<file path="config.mk">
export PLATFORM = asap7
export DESIGN_NAME = serial_adder
export DESIGN_NICKNAME = d
export VERILOG_FILES = /design/src/rtl/serial_adder_pkg.sv /design/src/rtl/serial_adder_full_adder_bit.sv /design/src/rtl/serial_adder.sv
export SDC_FILE = /design/constraint.sdc
export NUM_CORES = 1
export LEC_CHECK = 0
export BUFFER_PORTS_ARGS = -buffer_cell BUFx2_ASAP7_75t_R
export CAP_MARGIN = 5
export CORE_MARGIN = 2
export CORE_UTILIZATION = 40
export CORNER = WC
export CTS_BUF_LIST = BUFx8_ASAP7_75t_R
export DETAILED_ROUTE_END_ITERATION = 6
export PLACE_DENSITY = 0.65
export SLEW_MARGIN = 10
export SYNTH_ARGS = -nofsm -noshare
export SYNTH_HDL_FRONTEND = slang
export SYNTH_SLANG_ARGS = --single-unit
</file>
<file path="constraint.sdc">
# times in ps, capacitances in fF
create_clock -name clk -period 580 [get_ports clk]
set_input_delay 116 -clock clk [delete_from_list [all_inputs] [get_ports clk]]
set_output_delay 116 -clock clk [all_outputs]
set_load 1 [all_outputs]
</file>
<file path="src/rtl/serial_adder_pkg.sv">
// Shared definitions for the bit-serial adder: FSM state encoding and
// the derived bit-counter width.
package serial_adder_pkg;

  typedef enum logic [1:0] {
    S_IDLE  = 2'd0,
    S_SHIFT = 2'd1,
    S_DONE  = 2'd2
  } state_t;

  // Counter must be able to hold values 0..width.
  function automatic int cnt_w(input int width);
    return $clog2(width + 1);
  endfunction

endpackage

</file>
<file path="src/rtl/serial_adder_full_adder_bit.sv">
// One-bit combinational full-adder cell, shared by serial arithmetic blocks.
module full_adder_bit (
  input  logic x,
  input  logic y,
  input  logic ci,
  output logic s,
  output logic co
);

  assign s  = x ^ y ^ ci;
  assign co = (x & y) | (x & ci) | (y & ci);

endmodule

</file>
<file path="src/rtl/serial_adder.sv">
// Bit-serial adder: a + b + cin computed LSB first through one full-adder
// cell, with a start/busy/done handshake and held result registers.
module serial_adder
  import serial_adder_pkg::*;
#(
  parameter int WIDTH = 4,
  parameter int CNT_W = cnt_w(WIDTH)
) (
  input  logic             clk,
  input  logic             rst_n,
  input  logic             start,
  input  logic [WIDTH-1:0] a,
  input  logic [WIDTH-1:0] b,
  input  logic             cin,
  output logic             busy,
  output logic             done,
  output logic [WIDTH-1:0] sum,
  output logic             cout
);

  state_t             r_state;
  state_t             w_state_nxt;
  logic               w_capture;
  logic               w_last;
  logic [WIDTH-1:0]   r_a_sh;
  logic [WIDTH-1:0]   r_b_sh;
  logic [WIDTH-1:0]   r_acc;
  logic [WIDTH-1:0]   w_acc_nxt;
  logic               r_carry;
  logic [CNT_W-1:0]   r_cnt;
  logic               r_busy;
  logic               r_done;
  logic [WIDTH-1:0]   r_sum;
  logic               r_cout;
  logic               w_s;
  logic               w_co;

  full_adder_bit u_fa (
    .x  (r_a_sh[0]),
    .y  (r_b_sh[0]),
    .ci (r_carry),
    .s  (w_s),
    .co (w_co)
  );

  assign w_acc_nxt = {w_s, r_acc[WIDTH-1:1]};

  always_comb begin
    w_state_nxt = r_state;
    w_capture   = 1'b0;
    w_last      = 1'b0;
    case (r_state)
      S_IDLE: begin
        if (start) begin
          w_capture   = 1'b1;
          w_state_nxt = S_SHIFT;
        end else begin
          w_state_nxt = S_IDLE;
        end
      end
      S_SHIFT: begin
        if (r_cnt == CNT_W'(WIDTH - 1)) begin
          w_last      = 1'b1;
          w_state_nxt = S_DONE;
        end else begin
          w_state_nxt = S_SHIFT;
        end
      end
      S_DONE: begin
        if (start) begin
          w_capture   = 1'b1;
          w_state_nxt = S_SHIFT;
        end else begin
          w_state_nxt = S_IDLE;
        end
      end
      default: w_state_nxt = S_IDLE;
    endcase
  end

  // busy/done are registered from the next state so they align with r_state.
  always_ff @(posedge clk) begin
    if (!rst_n) begin
      r_state <= S_IDLE;
      r_busy  <= 1'b0;
      r_done  <= 1'b0;
    end else begin
      r_state <= w_state_nxt;
      r_busy  <= (w_state_nxt == S_SHIFT);
      r_done  <= (w_state_nxt == S_DONE);
    end
  end

  always_ff @(posedge clk) begin
    if (!rst_n) begin
      r_a_sh  <= '0;
      r_b_sh  <= '0;
      r_acc   <= '0;
      r_carry <= 1'b0;
      r_cnt   <= '0;
      r_sum   <= '0;
      r_cout  <= 1'b0;
    end else if (w_capture) begin
      r_a_sh  <= a;
      r_b_sh  <= b;
      r_carry <= cin;
      r_cnt   <= '0;
      r_acc   <= '0;
    end else if (r_state == S_SHIFT) begin
      r_a_sh  <= {1'b0, r_a_sh[WIDTH-1:1]};
      r_b_sh  <= {1'b0, r_b_sh[WIDTH-1:1]};
      r_acc   <= w_acc_nxt;
      r_carry <= w_co;
      r_cnt   <= r_cnt + CNT_W'(1);
      if (w_last) begin
        r_sum  <= w_acc_nxt;
        r_cout <= w_co;
      end else begin
        r_sum  <= r_sum;
        r_cout <= r_cout;
      end
    end else begin
      r_a_sh  <= r_a_sh;
      r_b_sh  <= r_b_sh;
      r_acc   <= r_acc;
      r_carry <= r_carry;
      r_cnt   <= r_cnt;
    end
  end

  assign busy = r_busy;
  assign done = r_done;
  assign sum  = r_sum;
  assign cout = r_cout;

endmodule

</file>
Word level (Yosys, flattened, before mapping)
Index checks and enable logic that the tools add are counted.
{"block": "totals", "ff_bits": 25, "out_inout_bits": 7}
{"block": "classes", "n_addsub": 1, "eq_ne": 5, "muxes": 13, "bitwise_logic": 9, "reduce_logical": 5}
{"op": "$mux W4", "n": 4}
{"op": "$mux W1", "n": 7}
{"op": "$eq A2 B1 Y1 const B", "n": 2}
{"op": "$eq A2 B2 Y1 const B", "n": 2}
{"op": "$pmux W2 S2", "n": 1}
{"op": "$reduce_or A2 Y1", "n": 2}
{"op": "$add A3 B1 Y3 const B", "n": 1}
{"op": "$and A1 B1 Y1", "n": 3}
{"op": "$eq A3 B2 Y1 const B", "n": 1}
{"op": "$reduce_and A3 Y1", "n": 1}
{"op": "$logic_not A2 Y1", "n": 1}
{"op": "$mux W2", "n": 1}
{"op": "$not A1 Y1", "n": 2}
{"op": "$or A1 B1 Y1", "n": 2}
{"op": "$reduce_bool A2 Y1", "n": 1}
{"op": "$xor A1 B1 Y1", "n": 2}

Logic depth before layout (Yosys ltp)
Gate-level depths: netlist of the first run.
{"block": "depth", "word_depth": 5, "mapped_depth": 6}

Modules after synthesis
A second synthesis of the first run with hierarchy kept.
{"block": "hier_totals", "cells_unflattened": 131, "hier_area_um2": 17.234}
{"module": "serial_adder", "n_inst": 1, "cells_per_inst": 128, "area_per_inst_um2": 16.884}
{"module": "full_adder_bit", "n_inst": 1, "cells_per_inst": 3, "area_per_inst_um2": 0.350}

Worst setup path after synthesis of the first run
No wires, ideal clock.
{"block": "synth_path", "path_kind": "flip-flop to flip-flop", "start": "reg r_b_sh[0]", "end": "reg r_sum[3], in the netlist sum[3]", "setup_time_ps": 7.9, "arrival_time_ps": 336.9, "slack_ps": 235.2, "stages_incl_launch_ff": 7, "period_less_slack_ps": 344.8, "path_cell_list": "DFFHQNx1 > INVx1 > FAx1 > INVx2 > OR5x1 > OA211x2 > BUFx6f"}
{"block": "synth_between", "elab_chain_len": 2}
{"element": "from (decl)", "line_no": "serial_adder.sv:26", "rtl": "logic [WIDTH-1:0] r_b_sh;"}
{"element": "from (signal assigned)", "line_no": "serial_adder.sv:111", "rtl": "r_b_sh <= {1'b0, r_b_sh[WIDTH-1:1]};"}
{"element": "from (signal assigned)", "line_no": "serial_adder.sv:124", "rtl": "r_b_sh <= r_b_sh;"}
{"element": "$xor A1 B1 Y1 (2 in a row)", "line_no": "serial_adder_full_adder_bit.sv:10", "rtl": "assign s = x ^ y ^ ci;"}
{"element": "to (signal assigned)", "line_no": "serial_adder.sv:116", "rtl": "r_sum <= w_acc_nxt;"}
{"element": "to (signal assigned)", "line_no": "serial_adder.sv:119", "rtl": "r_sum <= r_sum;"}
{"element": "to (decl)", "line_no": "serial_adder.sv:33", "rtl": "logic [WIDTH-1:0] r_sum;"}
No other way between the ends.
A chain may end at the register's enable or synchronous reset.

Worst setup path after layout of the first run
{"block": "layout_path", "start": "reg r_busy, in the netlist busy", "end": "out busy"}
{"element": "from (decl)", "line_no": "serial_adder.sv:31", "rtl": "logic r_busy;"}
{"element": "from (signal assigned)", "line_no": "serial_adder.sv:89", "rtl": "r_busy <= (w_state_nxt == S_SHIFT);"}
{"element": "to (decl)", "line_no": "serial_adder.sv:15", "rtl": "output logic busy,"}
No word-level cell between the ends.

==> results of run 1 <==
==> state kept, by name, summed over array words and instances, names as in the netlist <==
register	count
r_acc	3
r_b_sh	4
r_a_sh	4
r_state	1
cout	1
r_cnt	3
busy	1
sum	4
r_carry	1
==> cell usage after synthesis (all sizes together) <==
| cell type | count |
|---|---|
| INV | 24 |
| DFFHQN | 22 |
| BUF | 20 |
| OA211 | 17 |
| OA21 | 8 |
| AO21 | 7 |
| AO32 | 6 |
| AND2 | 5 |
| OR5 | 5 |
| NAND2 | 4 |
| OR3 | 4 |
| AND3 | 1 |
| AND5 | 1 |
| AO31 | 1 |
| FA | 1 |
| OA31 | 1 |
| OR2 | 1 |
==> logic make-up (layout without fill, tap and decap cells) <==
kind of cell | after synthesis | in the layout | synth area share [%]
AO/OA/AOI/OAI | 40 | 40 | 27.31
adder cells (fa/ha/maj) | 1 | 1 | 1.222
buffers and inverters | 44 | 46 | 19.11
flip-flops | 22 | 22 | 38.39
AND/OR/NAND/NOR | 21 | 21 | 13.96
==> stage by stage <==
step,std cells,total power (W),util (%),setup WS (ps),area (um2)
floorplan,128,0.00005100,-,235.2,16.71
global placement,172,0.00005133,43.77,193.6,17.32
detailed placement,172,0.00005143,43.77,189.2,17.32
CTS,176,0.00007654,45.28,116.1,17.92
global route,176,0.00007808,45.28,102.9,17.92
finish,176,0.00007602,45.28,113.6,17.92
==> where the power goes <==
part           leakage (nW)  switching, W  internal [W]  total (W)
registers              58.2    0.00000136     0.0000379  0.0000393
logic                   143    0.00000502    0.00000587  0.0000110
clock network          11.0     0.0000113     0.0000143  0.0000257
==> routing by layer <==
metal,part of all wire [%],routed length [um],up-vias,GRT usage (%)
M5,5.3,15,0,1.650
M3,47,132,40,5.690
M1,-,-,435,-
M4,7.4,21,16,1.932
M6,0,0,0,0
M7,0,0,-,0
M2,40,113,574,6.836
==> cell usage in the layout, fill, tap and decap left out, drive strengths merged <==
| cell type | instances |
|---|---|
| OA31 | 1 |
| AO32 | 6 |
| BUF | 21 |
| AND2 | 5 |
| AND3 | 1 |
| OR5 | 5 |
| NAND2 | 4 |
| AND5 | 1 |
| AO31 | 1 |
| AO21 | 7 |
| OR2 | 1 |
| INV | 25 |
| OA211 | 17 |
| DFFHQN | 22 |
| FA | 1 |
| OA21 | 8 |
| OR3 | 4 |
==> worst min path at each step <==
stage / slack [ps] / depth (start not counted) / end
floorplan: 127 / 2 / r_cnt[0]
global placement: 114 / 2 / cout
detailed placement: 114 / 2 / cout
CTS: 101 / 2 / r_b_sh[3]
global route: 101 / 2 / r_b_sh[3]
finish: 101 / 2 / r_b_sh[3]
==> cell type report <==
cell class	instances	area (um2)	share of cell area, %
Tap cell	46	1.341	7.486
Multi-Input combinational cell	62	7.100	39.63
Clock inverter	1	0.07290	0.4068
Timing Repair Buffer	18	1.312	7.323
Clock buffer	3	0.5249	2.929
Sequential cell	22	6.415	35.80
Inverter	24	1.152	6.428
==> metrics.sh, run 1 <==
CRIT-REG2REG-LAUNCH='busy'
LAYOUT-AREA-OVERHEAD-VS-SYNTH_PCT=7.240
YOSYS-TOP-CELLS-AREA='DFFHQNx1_ASAP7_75t_R 38%, OA211x2_ASAP7_75t_R 12%, BUFx6f_ASAP7_75t_R 6.1%, INVx1_ASAP7_75t_R 5.2%, OA21x2_ASAP7_75t_R 4.9%'
FIRST_GLOBAL_VIAS=1006
TNS_PS=0
ANTENNA_DIODE_COUNT=0
HOLD_START='b[3]'
SYNTH-SEQ-AREA-SHARE_PCT=38.39
CRIT-REG2REG-CAPTURE='sum[0]'
SYNTH_CELL_TYPES=24
WORST_SKEW_PAIR.LATE_LATENCY_PS=64
GPL.FINAL_WEIGHTED_CONGESTION=0.4983
SLEW_VIOLATIONS=0
CRIT_PATH_CELL_CHAIN='INVx4 -> BUFx2'
F_MAX_MHz=2144
RRSETUPSLACK_PS=207
POWER.IR.VDD_WORST_V=0.001223
FILL_CELLS=213
DR_TOTAL_VIAS=1065
POST_CTS.REPAIR.SETUP_BUFFERS=0
TIMING.CRITICAL_PATH.SLOWEST_CELL_DELAY_PS=169
LAYOUT_MIN_CYCLE_TIME_PS=466.4
NUMBER_OF_CLOCK_BUFFERS_INSERTED_BY_TRITONCTS=3
FINCLKSKEW_PS=2.684
STD_CELL_ROWS=23
CRITPATHKIND='reg2out'
TIMING.CRITICAL_PATH.FANOUT_MAX=18
TOTAL_LEAKAGE_POWER_nW=212.2
FIRSTDRTPASSITERS=2
WORST_SETUP_PATH_START_KIND='register'
INITIALDRTVIOLATIONCOUNT=39
POWER_PER_CELL_AREA_nW_PER_UM2=4243
DIE_AREA_UM2=109.5
POST_ROUTE_CELLS_DRIVE_ABOVE_1_SHARE_PCT=46.92
YOSYS_REGISTER_BITS=22
MAPPEDNETLISTAREA_UM2=16.71
MAX_CAP_VIOL=0
NUMBER_OF_TOP_LEVEL_DESIGN_PORTS=19
GRT_MAX_DEGREE=19
CP.REQUIRED_PS=464
HOLD_VIOL=0
NET_COUNT_SYNTH=141
FINALSETUPVIOLCOUNT=0
START_UTIL_PCT=42.23
ROUTE.DETAILED.VIAS_PER_INST=6.051
DIE_HEIGHT_UM=10.46
CLK_ROOT_BUFFER_CELL='BUFx8_ASAP7_75t_R'
POST-ROUTE-DRC-COUNT=0
CTS_TREE='built'
HOLDBUFCOUNTCTS=0
SYNTH_AREA_LEADER_CELL='DFFHQNx1_ASAP7_75t_R'
RSZ0062_AT_GRT='no'
CRIT_PATH_TOP_DELAY_CELL='DFFHQNx1_ASAP7_75t_R'
PLACE.PORT_BUFFERS=18
WL_UM=282
CRIT_PATH_END='busy'
WORST_R2R_PATH_DEPTH=3
RESULT_OF_THE_RUN='finished clean'
TOP_CELL_TYPE_S_SHARE_OF_SYNTHESIZED_AREA_PCT=38.39
YOSYSWARNINGCOUNT=1
WORSTMARGINPINSLEW_PS=218.3
PATH_CLK_SLEW_PS=24
WORST_EP_ARRIVAL_TIME_PS=350
SYNTHESIS.INSTANCES=128
RATIO_OF_FINAL_MINIMUM_PERIOD_TO_CLOCK_PERIOD_PCT=80.42
CTSRESIZECOUNT=0
SYN_AREA_PER_CELL_UM2=0.1305
CP-STARTPOINT='busy'
FIN_WORST_HOLD_SLACK_PS=101.0
CP_NUM_CELLS=2
KIND_OF_CELL_WITH_THE_HIGHEST_COMBINED_DELAY_ON_THE_CRITICAL_PATH='flip-flops'
PLACE.DETAILED.HPWL_UM=210.5
FIRST_PASS_GRT_WIRE_LENGTH_UM=462
CTS.HTREE.LEVELS=1
GRT.OVERFLOW.TOTAL=0
CTS_NUM_SINKS=22
CRITICAL_PATH_CAPTURE_POINT_TYPE='primary output'
FINAL_NETS=144
COREAREA_UM2=39.57
FLOORPLAN.DIE.WIDTH_UM=10.46
DETAIL_ROUTE.WL_PER_CELL_UM=1.602
TIMING.MAX_SLEW.REL_SLACK_PCT=31.78
GR-USAGE-ALL-LAYERS_PCT=3.270
ANT_NETS=0
SUM_OF_BUFFERS_AND_INVERTERS_ON_THE_CRITICAL_PATH=2
WORSTHOLDPATHTYPE='in2reg'
WORST_CASE_CLOCK_BUFFER_DEPTH=2
Power figures use the tool's default switching activity.
==> run 2: changes to the inputs <==
==> constraint.sdc (replaced) <==
# times in ps, capacitances in fF
create_clock -name clk -period 485 [get_ports clk]
set_input_delay 97 -clock clk [delete_from_list [all_inputs] [get_ports clk]]
set_output_delay 97 -clock clk [all_outputs]
set_load 1 [all_outputs]
==> run 2 against run 1 <==
Total power increased by 20%. Critical path depth unchanged. Utilization increased by 0.37 points. Critical endpoint is now done. Largest cell class unchanged.
==> metrics.sh, run 2 (synthesis results as in run 1) <==
POST_ROUTE_CELLS_DRIVE_ABOVE_1_SHARE_PCT=47.73  # was 46.92%
FLOORPLAN.DIE.WIDTH_UM=10.46  # unchanged
CTS.HTREE.LEVELS=1  # unchanged
HOLD_PATH_DEPTH=2  # unchanged
TIMING.MAX_SLEW.REL_SLACK_PCT=59.60  # was 31.78%
ANTENNA_DIODE_COUNT=0  # unchanged
CTS_TREE='built'  # unchanged
TIMING.CRITICAL_PATH.SLOWEST_CELL_DELAY_PS=126  # was 169 ps
WORSTMARGINPINSLEW_PS=129.3  # was 218.3 ps
CP.REQUIRED_PS=388  # was 464 ps
GRTUSAGEM4_PCT=1.677  # was 1.932%
GR-USAGE-ALL-LAYERS_PCT=3.308  # was 3.270%
WORST_R2R_PATH_DEPTH=3  # unchanged
CRIT-REG2REG-LAUNCH='r_state[1]'  # was busy
POWER_PER_CELL_AREA_nW_PER_UM2=5045  # was 4243 nW/um2
MOSTFREQUENTLAYOUTCELLS='22 x DFFHQNx1_ASAP7_75t_R, 20 x INVx1_ASAP7_75t_R, 20 x BUFx2_ASAP7_75t_R, 17 x OA211x2_ASAP7_75t_R, 8 x OA21x2_ASAP7_75t_R'  # was 22 x DFFHQNx1_ASAP7_75t_R, 20 x INVx1_ASAP7_75t_R, 18 x BUFx2_ASAP7_75t_R, 17 x OA211x2_ASAP7_75t_R, 8 x OA21x2_ASAP7_75t_R
FIRSTDRTPASSITERS=4  # was 2
RESULT_OF_THE_RUN='finished clean'  # unchanged
GPL.FINAL_WEIGHTED_CONGESTION=0.4848  # was 0.4983
GR_M3_DEMAND_RESOURCE_PCT=5.830  # was 5.690%
FIRST_GLOBAL_VIAS=998  # was 1006
WORST_EP_ARRIVAL_TIME_PS=294  # was 350 ps
FIRST_PASS_GRT_WIRE_LENGTH_UM=471  # was 462 um
CTSRESIZECOUNT=0  # unchanged
DIE_AREA_UM2=109.5  # unchanged
ANT_NETS=0  # unchanged
CRIT-REG2REG-CAPTURE='sum[1]'  # was sum[0]
POST-ROUTE-DRC-COUNT=0  # unchanged
LAYOUT-AREA-OVERHEAD-VS-SYNTH_PCT=8.113  # was 7.240%
SWITCHING_SHARE_PCT=23.48  # was 23.31%
HOLD_START='b[3]'  # unchanged
WORSTHOLDPATHTYPE='in2reg'  # unchanged
START_UTIL_PCT=42.23  # unchanged
PLACE.DETAILED.HPWL_UM=211.5  # was 210.5 um
TIMING.CRITICAL_PATH.FANOUT_MAX=16  # was 18
WORST_SKEW_PAIR.LATE_LATENCY_PS=64  # about the same
CRITPATHKIND='reg2out'  # unchanged
SHARE_OF_TOTAL_POWER_IN_COMBINATIONAL_LOGIC_PCT=14.9  # was 14.5%
POWER.IR.VDD_WORST_V=0.001654  # was 0.001223 V
INITIALDRTVIOLATIONCOUNT=27  # was 39
P_INT_W=0.00006953  # was 0.00005809 W
CRIT_PATH_CELL_CHAIN='INVx3 -> BUFx2'  # was INVx4 -> BUFx2
PLACE.PORT_BUFFERS=18  # unchanged
RSZ0062_AT_GRT='no'  # unchanged
SLEW_VIOLATIONS=0  # unchanged
COREAREA_UM2=39.57  # unchanged
LAYOUT_MIN_CYCLE_TIME_PS=391.5
GRT.OVERFLOW.TOTAL=0  # unchanged
P_CLK_SHARE_PCT=34.1  # was 33.8%
GRT_MAX_DEGREE=17  # was 19
STD_CELL_ROWS=23  # unchanged
TOTAL_LEAKAGE_POWER_nW=214.8  # was 212.2 nW
P_SEQ_SHARE_PCT=51.1  # was 51.7%
CRIT_PATH_TOP_DELAY_CELL='DFFHQNx1_ASAP7_75t_R'  # unchanged
CTS_NUM_SINKS=22  # unchanged
POST-ROUTE-WORST-SETUP-SLACK_PS=93.51  # was 113.6 ps
FINISH.UTILIZATION_PCT=45.65  # was 45.28%
PLACE_WORST_SETUP_SLACK_PS=144.6  # was 189.2 ps
GRTUSAGEM2_PCT=7.088  # was 6.836%
MAX_CAP_VIOL=0  # unchanged
DETAIL_ROUTE.WL_PER_CELL_UM=1.596  # was 1.602 um
NUMBER_OF_TOP_LEVEL_DESIGN_PORTS=19  # unchanged
PATH_CLK_SLEW_PS=24  # about the same
FINALSETUPVIOLCOUNT=0  # unchanged
ROUTE.DETAILED.VIAS_PER_INST=6.039  # was 6.051
HOLD_VIOL=0  # unchanged
WL_UM=284  # was 282 um
WORST_SETUP_PATH_START_KIND='register'  # unchanged
MOSTFREQUENTLAYOUTCELL='DFFHQNx1_ASAP7_75t_R'  # unchanged
HOLDBUFCOUNTCTS=0  # unchanged
FINAL_NETS=146  # was 144
GR_PEAK_LAYER='M2'  # unchanged
RRSETUPSLACK_PS=147  # was 207 ps
NUMBER_OF_CLOCK_BUFFERS_INSERTED_BY_TRITONCTS=3  # unchanged
NET-SWITCHING-POWER_W=0.00002140  # was 0.00001772 W
WORST_CASE_CLOCK_BUFFER_DEPTH=2  # unchanged
CRITICAL_PATH_CAPTURE_POINT_TYPE='primary output'  # unchanged
RATIO_OF_FINAL_MINIMUM_PERIOD_TO_CLOCK_PERIOD_PCT=80.72
TNS_PS=0  # unchanged
FINALPOWER_W=0.00009114  # was 0.00007602 W
CLK_ROOT_BUFFER_CELL='BUFx8_ASAP7_75t_R'  # unchanged
DR_TOTAL_VIAS=1075  # was 1065
FINCLKSKEW_PS=3.072  # was 2.684 ps
WHS_ENDPOINT='r_b_sh[3]'  # unchanged
F_MAX_MHz=2554
POST_CTS.REPAIR.SETUP_BUFFERS=0  # unchanged
DIE_HEIGHT_UM=10.46  # unchanged
## run 2: cell count changes in the layout (fill, tap and decap cells not counted), sizes merged
cell  previous run  this run
BUF             21        23
## run 2: worst max-delay path by stage
stage / from / end / slack [ps] / depth (start not counted)
4_1_cts: r_state[1] / done / 93 / 2
3_5_place_dp: r_state[1] / sum[1] / 145 / 3
2_1_floorplan: r_b_sh[0] / sum[3] / 140 / 6
6_report: r_state[1] / done / 94 / 2
3_3_place_gp: r_state[1] / sum[0] / 153 / 3
5_1_grt: r_state[1] / done / 80 / 2
## run 2: worst max-delay path: cells and delay by family, from the launching register on
kind	cells	cell delay (ps)
flops	1	126
buf+inv	2	102
## run 2: through the flow
| step | std cells | cell area (um2) | hold slack, ps |
|---|---|---|---|
| final | 178 | 18.06 | 82.24 |
| after CTS | 178 | 18.06 | 81.66 |
| after global routing | 178 | 18.06 | 81.02 |
| after global placement | 174 | 17.47 | 114.2 |
| after detailed placement | 174 | 17.47 | 114.4 |
| after floorplan | 128 | 16.71 | 127.1 |
## run 2: cell type report
class	instances	area (um2)
clock buffer	3	0.5249
tap	46	1.341
timing repair buffer	20	1.458
multi-input combinational	62	7.100
sequential	22	6.415
clock inverter	1	0.07290
fill	188	21.51
inverter	24	1.152
## run 2: power groups by stage
stage	sequential, W	clock (W)	combinational [W]
after global placement	0.0000480	0	0.0000135
after CTS	0.0000466	0.0000315	0.0000136
after global routing	0.0000466	0.0000326	0.0000143
after floorplan	0.0000475	0	0.0000134
final	0.0000465	0.0000310	0.0000136
after detailed placement	0.0000480	0	0.0000135
## run 2: per-layer routing
layer	share of wire (%)	wire length, um
M3	46	131
M2	38	109
M5	6.0	17
M4	8.8	25
M7	0	0
M6	0	0
==> run 3: changes to the inputs <==
--- a/config.mk
+++ b/config.mk
@@ -12,7 +12,7 @@
 export CORNER = WC
 export CTS_BUF_LIST = BUFx8_ASAP7_75t_R
 export DETAILED_ROUTE_END_ITERATION = 6
-export PLACE_DENSITY = 0.65
+export PLACE_DENSITY = 0.67
 export SLEW_MARGIN = 10
 export SYNTH_ARGS = -nofsm -noshare
 export SYNTH_HDL_FRONTEND = slang
==> constraint.sdc (replaced) <==
# times in ps, capacitances in fF
create_clock -name clk -period 360 [get_ports clk]
set_input_delay 72 -clock clk [delete_from_list [all_inputs] [get_ports clk]]
set_output_delay 72 -clock clk [all_outputs]
set_load 1 [all_outputs]
==> run 3 against run 2 <==
Via count is 3.4% higher. Final area is 1.8% higher. Sequential power is 34% higher. Die area stayed put. Register-to-register slack worse by 120 ps. Sequential share of layout area is 0.54 points lower. Highest routed layer unchanged.
==> metrics.sh, run 3 (synthesis results as in run 1) <==
RESULT_OF_THE_RUN='finished clean'  # unchanged
CTS_NUM_SINKS=22  # unchanged
RRSETUPSLACK_PS=26  # was 147 ps
ANT_NETS=0  # unchanged
DR_TOTAL_VIAS=1112  # was 1075
CP.REQUIRED_PS=288  # was 388 ps
ANTENNA_DIODE_COUNT=0  # unchanged
WORST_SETUP_PATH_START_KIND='register'  # unchanged
MOSTFREQUENTLAYOUTCELL='BUFx2_ASAP7_75t_R'  # was DFFHQNx1_ASAP7_75t_R
FLOORPLAN.DIE.WIDTH_UM=10.46  # unchanged
LAYOUT-AREA-OVERHEAD-VS-SYNTH_PCT=10.03  # was 8.113%
WL_UM=297  # was 284 um
FIRSTDRTPASSITERS=2  # was 4
GRT_MAX_DEGREE=17  # unchanged
FINALPOWER_W=0.0001235  # was 0.00009114 W
CTS_TREE='built'  # unchanged
COREAREA_UM2=39.57  # unchanged
FIRST_GLOBAL_VIAS=1044  # was 998
PLACE.DETAILED.HPWL_UM=223.9  # was 211.5 um
POWER.IR.VDD_WORST_V=0.002467  # was 0.001654 V
WORST_CASE_CLOCK_BUFFER_DEPTH=2  # unchanged
MOSTFREQUENTLAYOUTCELLS='23 x BUFx2_ASAP7_75t_R, 21 x DFFHQNx1_ASAP7_75t_R, 20 x INVx1_ASAP7_75t_R, 17 x OA211x2_ASAP7_75t_R, 8 x OA21x2_ASAP7_75t_R'  # was 22 x DFFHQNx1_ASAP7_75t_R, 20 x INVx1_ASAP7_75t_R, 20 x BUFx2_ASAP7_75t_R, 17 x OA211x2_ASAP7_75t_R, 8 x OA21x2_ASAP7_75t_R
NUMBER_OF_TOP_LEVEL_DESIGN_PORTS=19  # unchanged
FINCLKSKEW_PS=2.804  # was 3.072 ps
FILL_CELLS=201  # was 188
POWER_PER_CELL_AREA_nW_PER_UM2=6716  # was 5045 nW/um2
TIMING.MAX_SLEW.REL_SLACK_PCT=75.68  # was 59.60%
CRIT-REG2REG-LAUNCH='busy'  # was r_state[1]
WHS_ENDPOINT='r_a_sh[3]'  # was r_b_sh[3]
PATH_CLK_SLEW_PS=25  # was 24 ps
FINAL_NETS=150  # was 146
F_MAX_MHz=2883
RATIO_OF_FINAL_MINIMUM_PERIOD_TO_CLOCK_PERIOD_PCT=96.35
GPL.FINAL_WEIGHTED_CONGESTION=0.4946  # was 0.4848
LAYOUT.AREA.SEQ_UM2=6.430  # was 6.415 um2
CRIT-REG2REG-CAPTURE='sum[2]'  # was sum[1]
START_UTIL_PCT=42.23  # unchanged
HOLD_VIOL=0  # unchanged
FINALSETUPVIOLCOUNT=0  # unchanged
HOLD_START='a[3]'  # was b[3]
NUMBER_OF_CLOCK_BUFFERS_INSERTED_BY_TRITONCTS=3  # unchanged
RSZ0062_AT_GRT='no'  # unchanged
INITIALDRTVIOLATIONCOUNT=40  # was 27
WORST_R2R_PATH_DEPTH=4  # was 3
MAX_CAP_VIOL=0  # unchanged
GRT.OVERFLOW.TOTAL=0  # unchanged
HOLD_PATH_DEPTH=2  # unchanged
DIE_HEIGHT_UM=10.46  # unchanged
FIRST_PASS_GRT_WIRE_LENGTH_UM=478  # was 471 um
CTS.HTREE.LEVELS=1  # unchanged
ROUTE.DETAILED.VIAS_PER_INST=6.110  # was 6.039
CRITICAL_PATH_CAPTURE_POINT_TYPE='primary output'  # unchanged
CRITPATHKIND='reg2out'  # unchanged
TOTAL_LEAKAGE_POWER_nW=220.9  # was 214.8 nW
GR-USAGE-ALL-LAYERS_PCT=3.364  # was 3.308%
HOLDBUFCOUNTCTS=0  # unchanged
DETAIL_ROUTE.WL_PER_CELL_UM=1.632  # was 1.596 um
STD_CELL_ROWS=23  # unchanged
SLEW_VIOLATIONS=0  # unchanged
WORST_SKEW_PAIR.LATE_LATENCY_PS=64  # about the same
POST_ROUTE_CELLS_DRIVE_ABOVE_1_SHARE_PCT=50.00  # was 47.73%
MULTIINPUTGATEAREA_UM2=7.100  # unchanged
WORSTMARGINPINSLEW_PS=77.81  # was 129.3 ps
POST-ROUTE-DRC-COUNT=0  # unchanged
WORST_EP_ARRIVAL_TIME_PS=275  # was 294 ps
PLACE.PORT_BUFFERS=18  # unchanged
DIE_AREA_UM2=109.5  # unchanged
WORSTHOLDPATHTYPE='in2reg'  # unchanged
CLK_ROOT_BUFFER_CELL='BUFx8_ASAP7_75t_R'  # unchanged
TIMING.CRITICAL_PATH.FANOUT_MAX=15  # was 16
FIN_WORST_HOLD_SLACK_PS=58.08  # was 82.24 ps
LAYOUT_MIN_CYCLE_TIME_PS=346.9
TNS_PS=0  # unchanged
FINISH.UTILIZATION_PCT=46.46  # was 45.65%
-- run 3: cell types whose count changed in the layout (fill, tap and decap cells not counted) --
cell                  change
BUFx2_ASAP7_75t_R         +3
BUFx3_ASAP7_75t_R         +1
DFFHQNx1_ASAP7_75t_R      -1
DFFHQNx2_ASAP7_75t_R      +1
-- run 3: how the worst max path moves through the flow --
stage | startpoint | to | slack (ps) | cells after the start
3_5_place_dp | r_carry | sum[3] | 31 | 5
2_1_floorplan | r_b_sh[0] | sum[3] | 15 | 6
4_1_cts | busy | busy | 12 | 3
3_3_place_gp | r_b_sh[0] | sum[3] | 35 | 5
5_1_grt | busy | busy | 5 | 3
6_report | busy | busy | 13 | 3
-- run 3: metal layers --
| layer | track usage [%] | wire length, um | vias to the layer above |
|---|---|---|---|
| M7 | 0 | 0 | - |
| M6 | 0 | 0 | 0 |
| M5 | 1.425 | 14 | 0 |
| M4 | 1.969 | 25 | 12 |
| M3 | 6.471 | 146 | 57 |
| M2 | 6.571 | 110 | 596 |
| M1 | - | - | 447 |
-- run 3: final cells by class --
class	count	share of cell area, %
multi-input combinational	62	38.62
sequential	22	34.97
inverter	24	6.265
tap	46	7.296
timing repair buffer	24	9.596
clock buffer	3	2.855
clock inverter	1	0.3965
-- run 3: where the power goes --
group | switching [W] | internal [W]
Combinational | 0.00000921 | 0.0000101
Sequential | 0.00000124 | 0.0000611
Clock | 0.0000185 | 0.0000231
Total | 0.0000289 | 0.0000943
-- run 3: worst max-delay path, cell delays in order (launching register included) --
cell and delay [ps]:
DFFHQNx2_ASAP7_75t_R 104, INVx4_ASAP7_75t_R 18, BUFx3_ASAP7_75t_R 47, BUFx2_ASAP7_75t_R 40
-- run 3: stage by stage --
step | setup slack (ps) | cell area (um2) | instances
5_1_grt | 5.202 | 18.39 | 182
2_1_floorplan | 15.16 | 16.71 | 128
3_3_place_gp | 35.30 | 17.70 | 177
4_1_cts | 12.08 | 18.39 | 182
6_report | 13.15 | 18.39 | 182
3_5_place_dp | 30.93 | 17.70 | 177
-- run 3: timing repair --
| action | in CTS | in global routing |
|---|---|---|
| gates resized for setup | 1 | 0 |
| setup buffers | 1 | 0 |
| endpoints found under the setup margin | 1 | 0 |
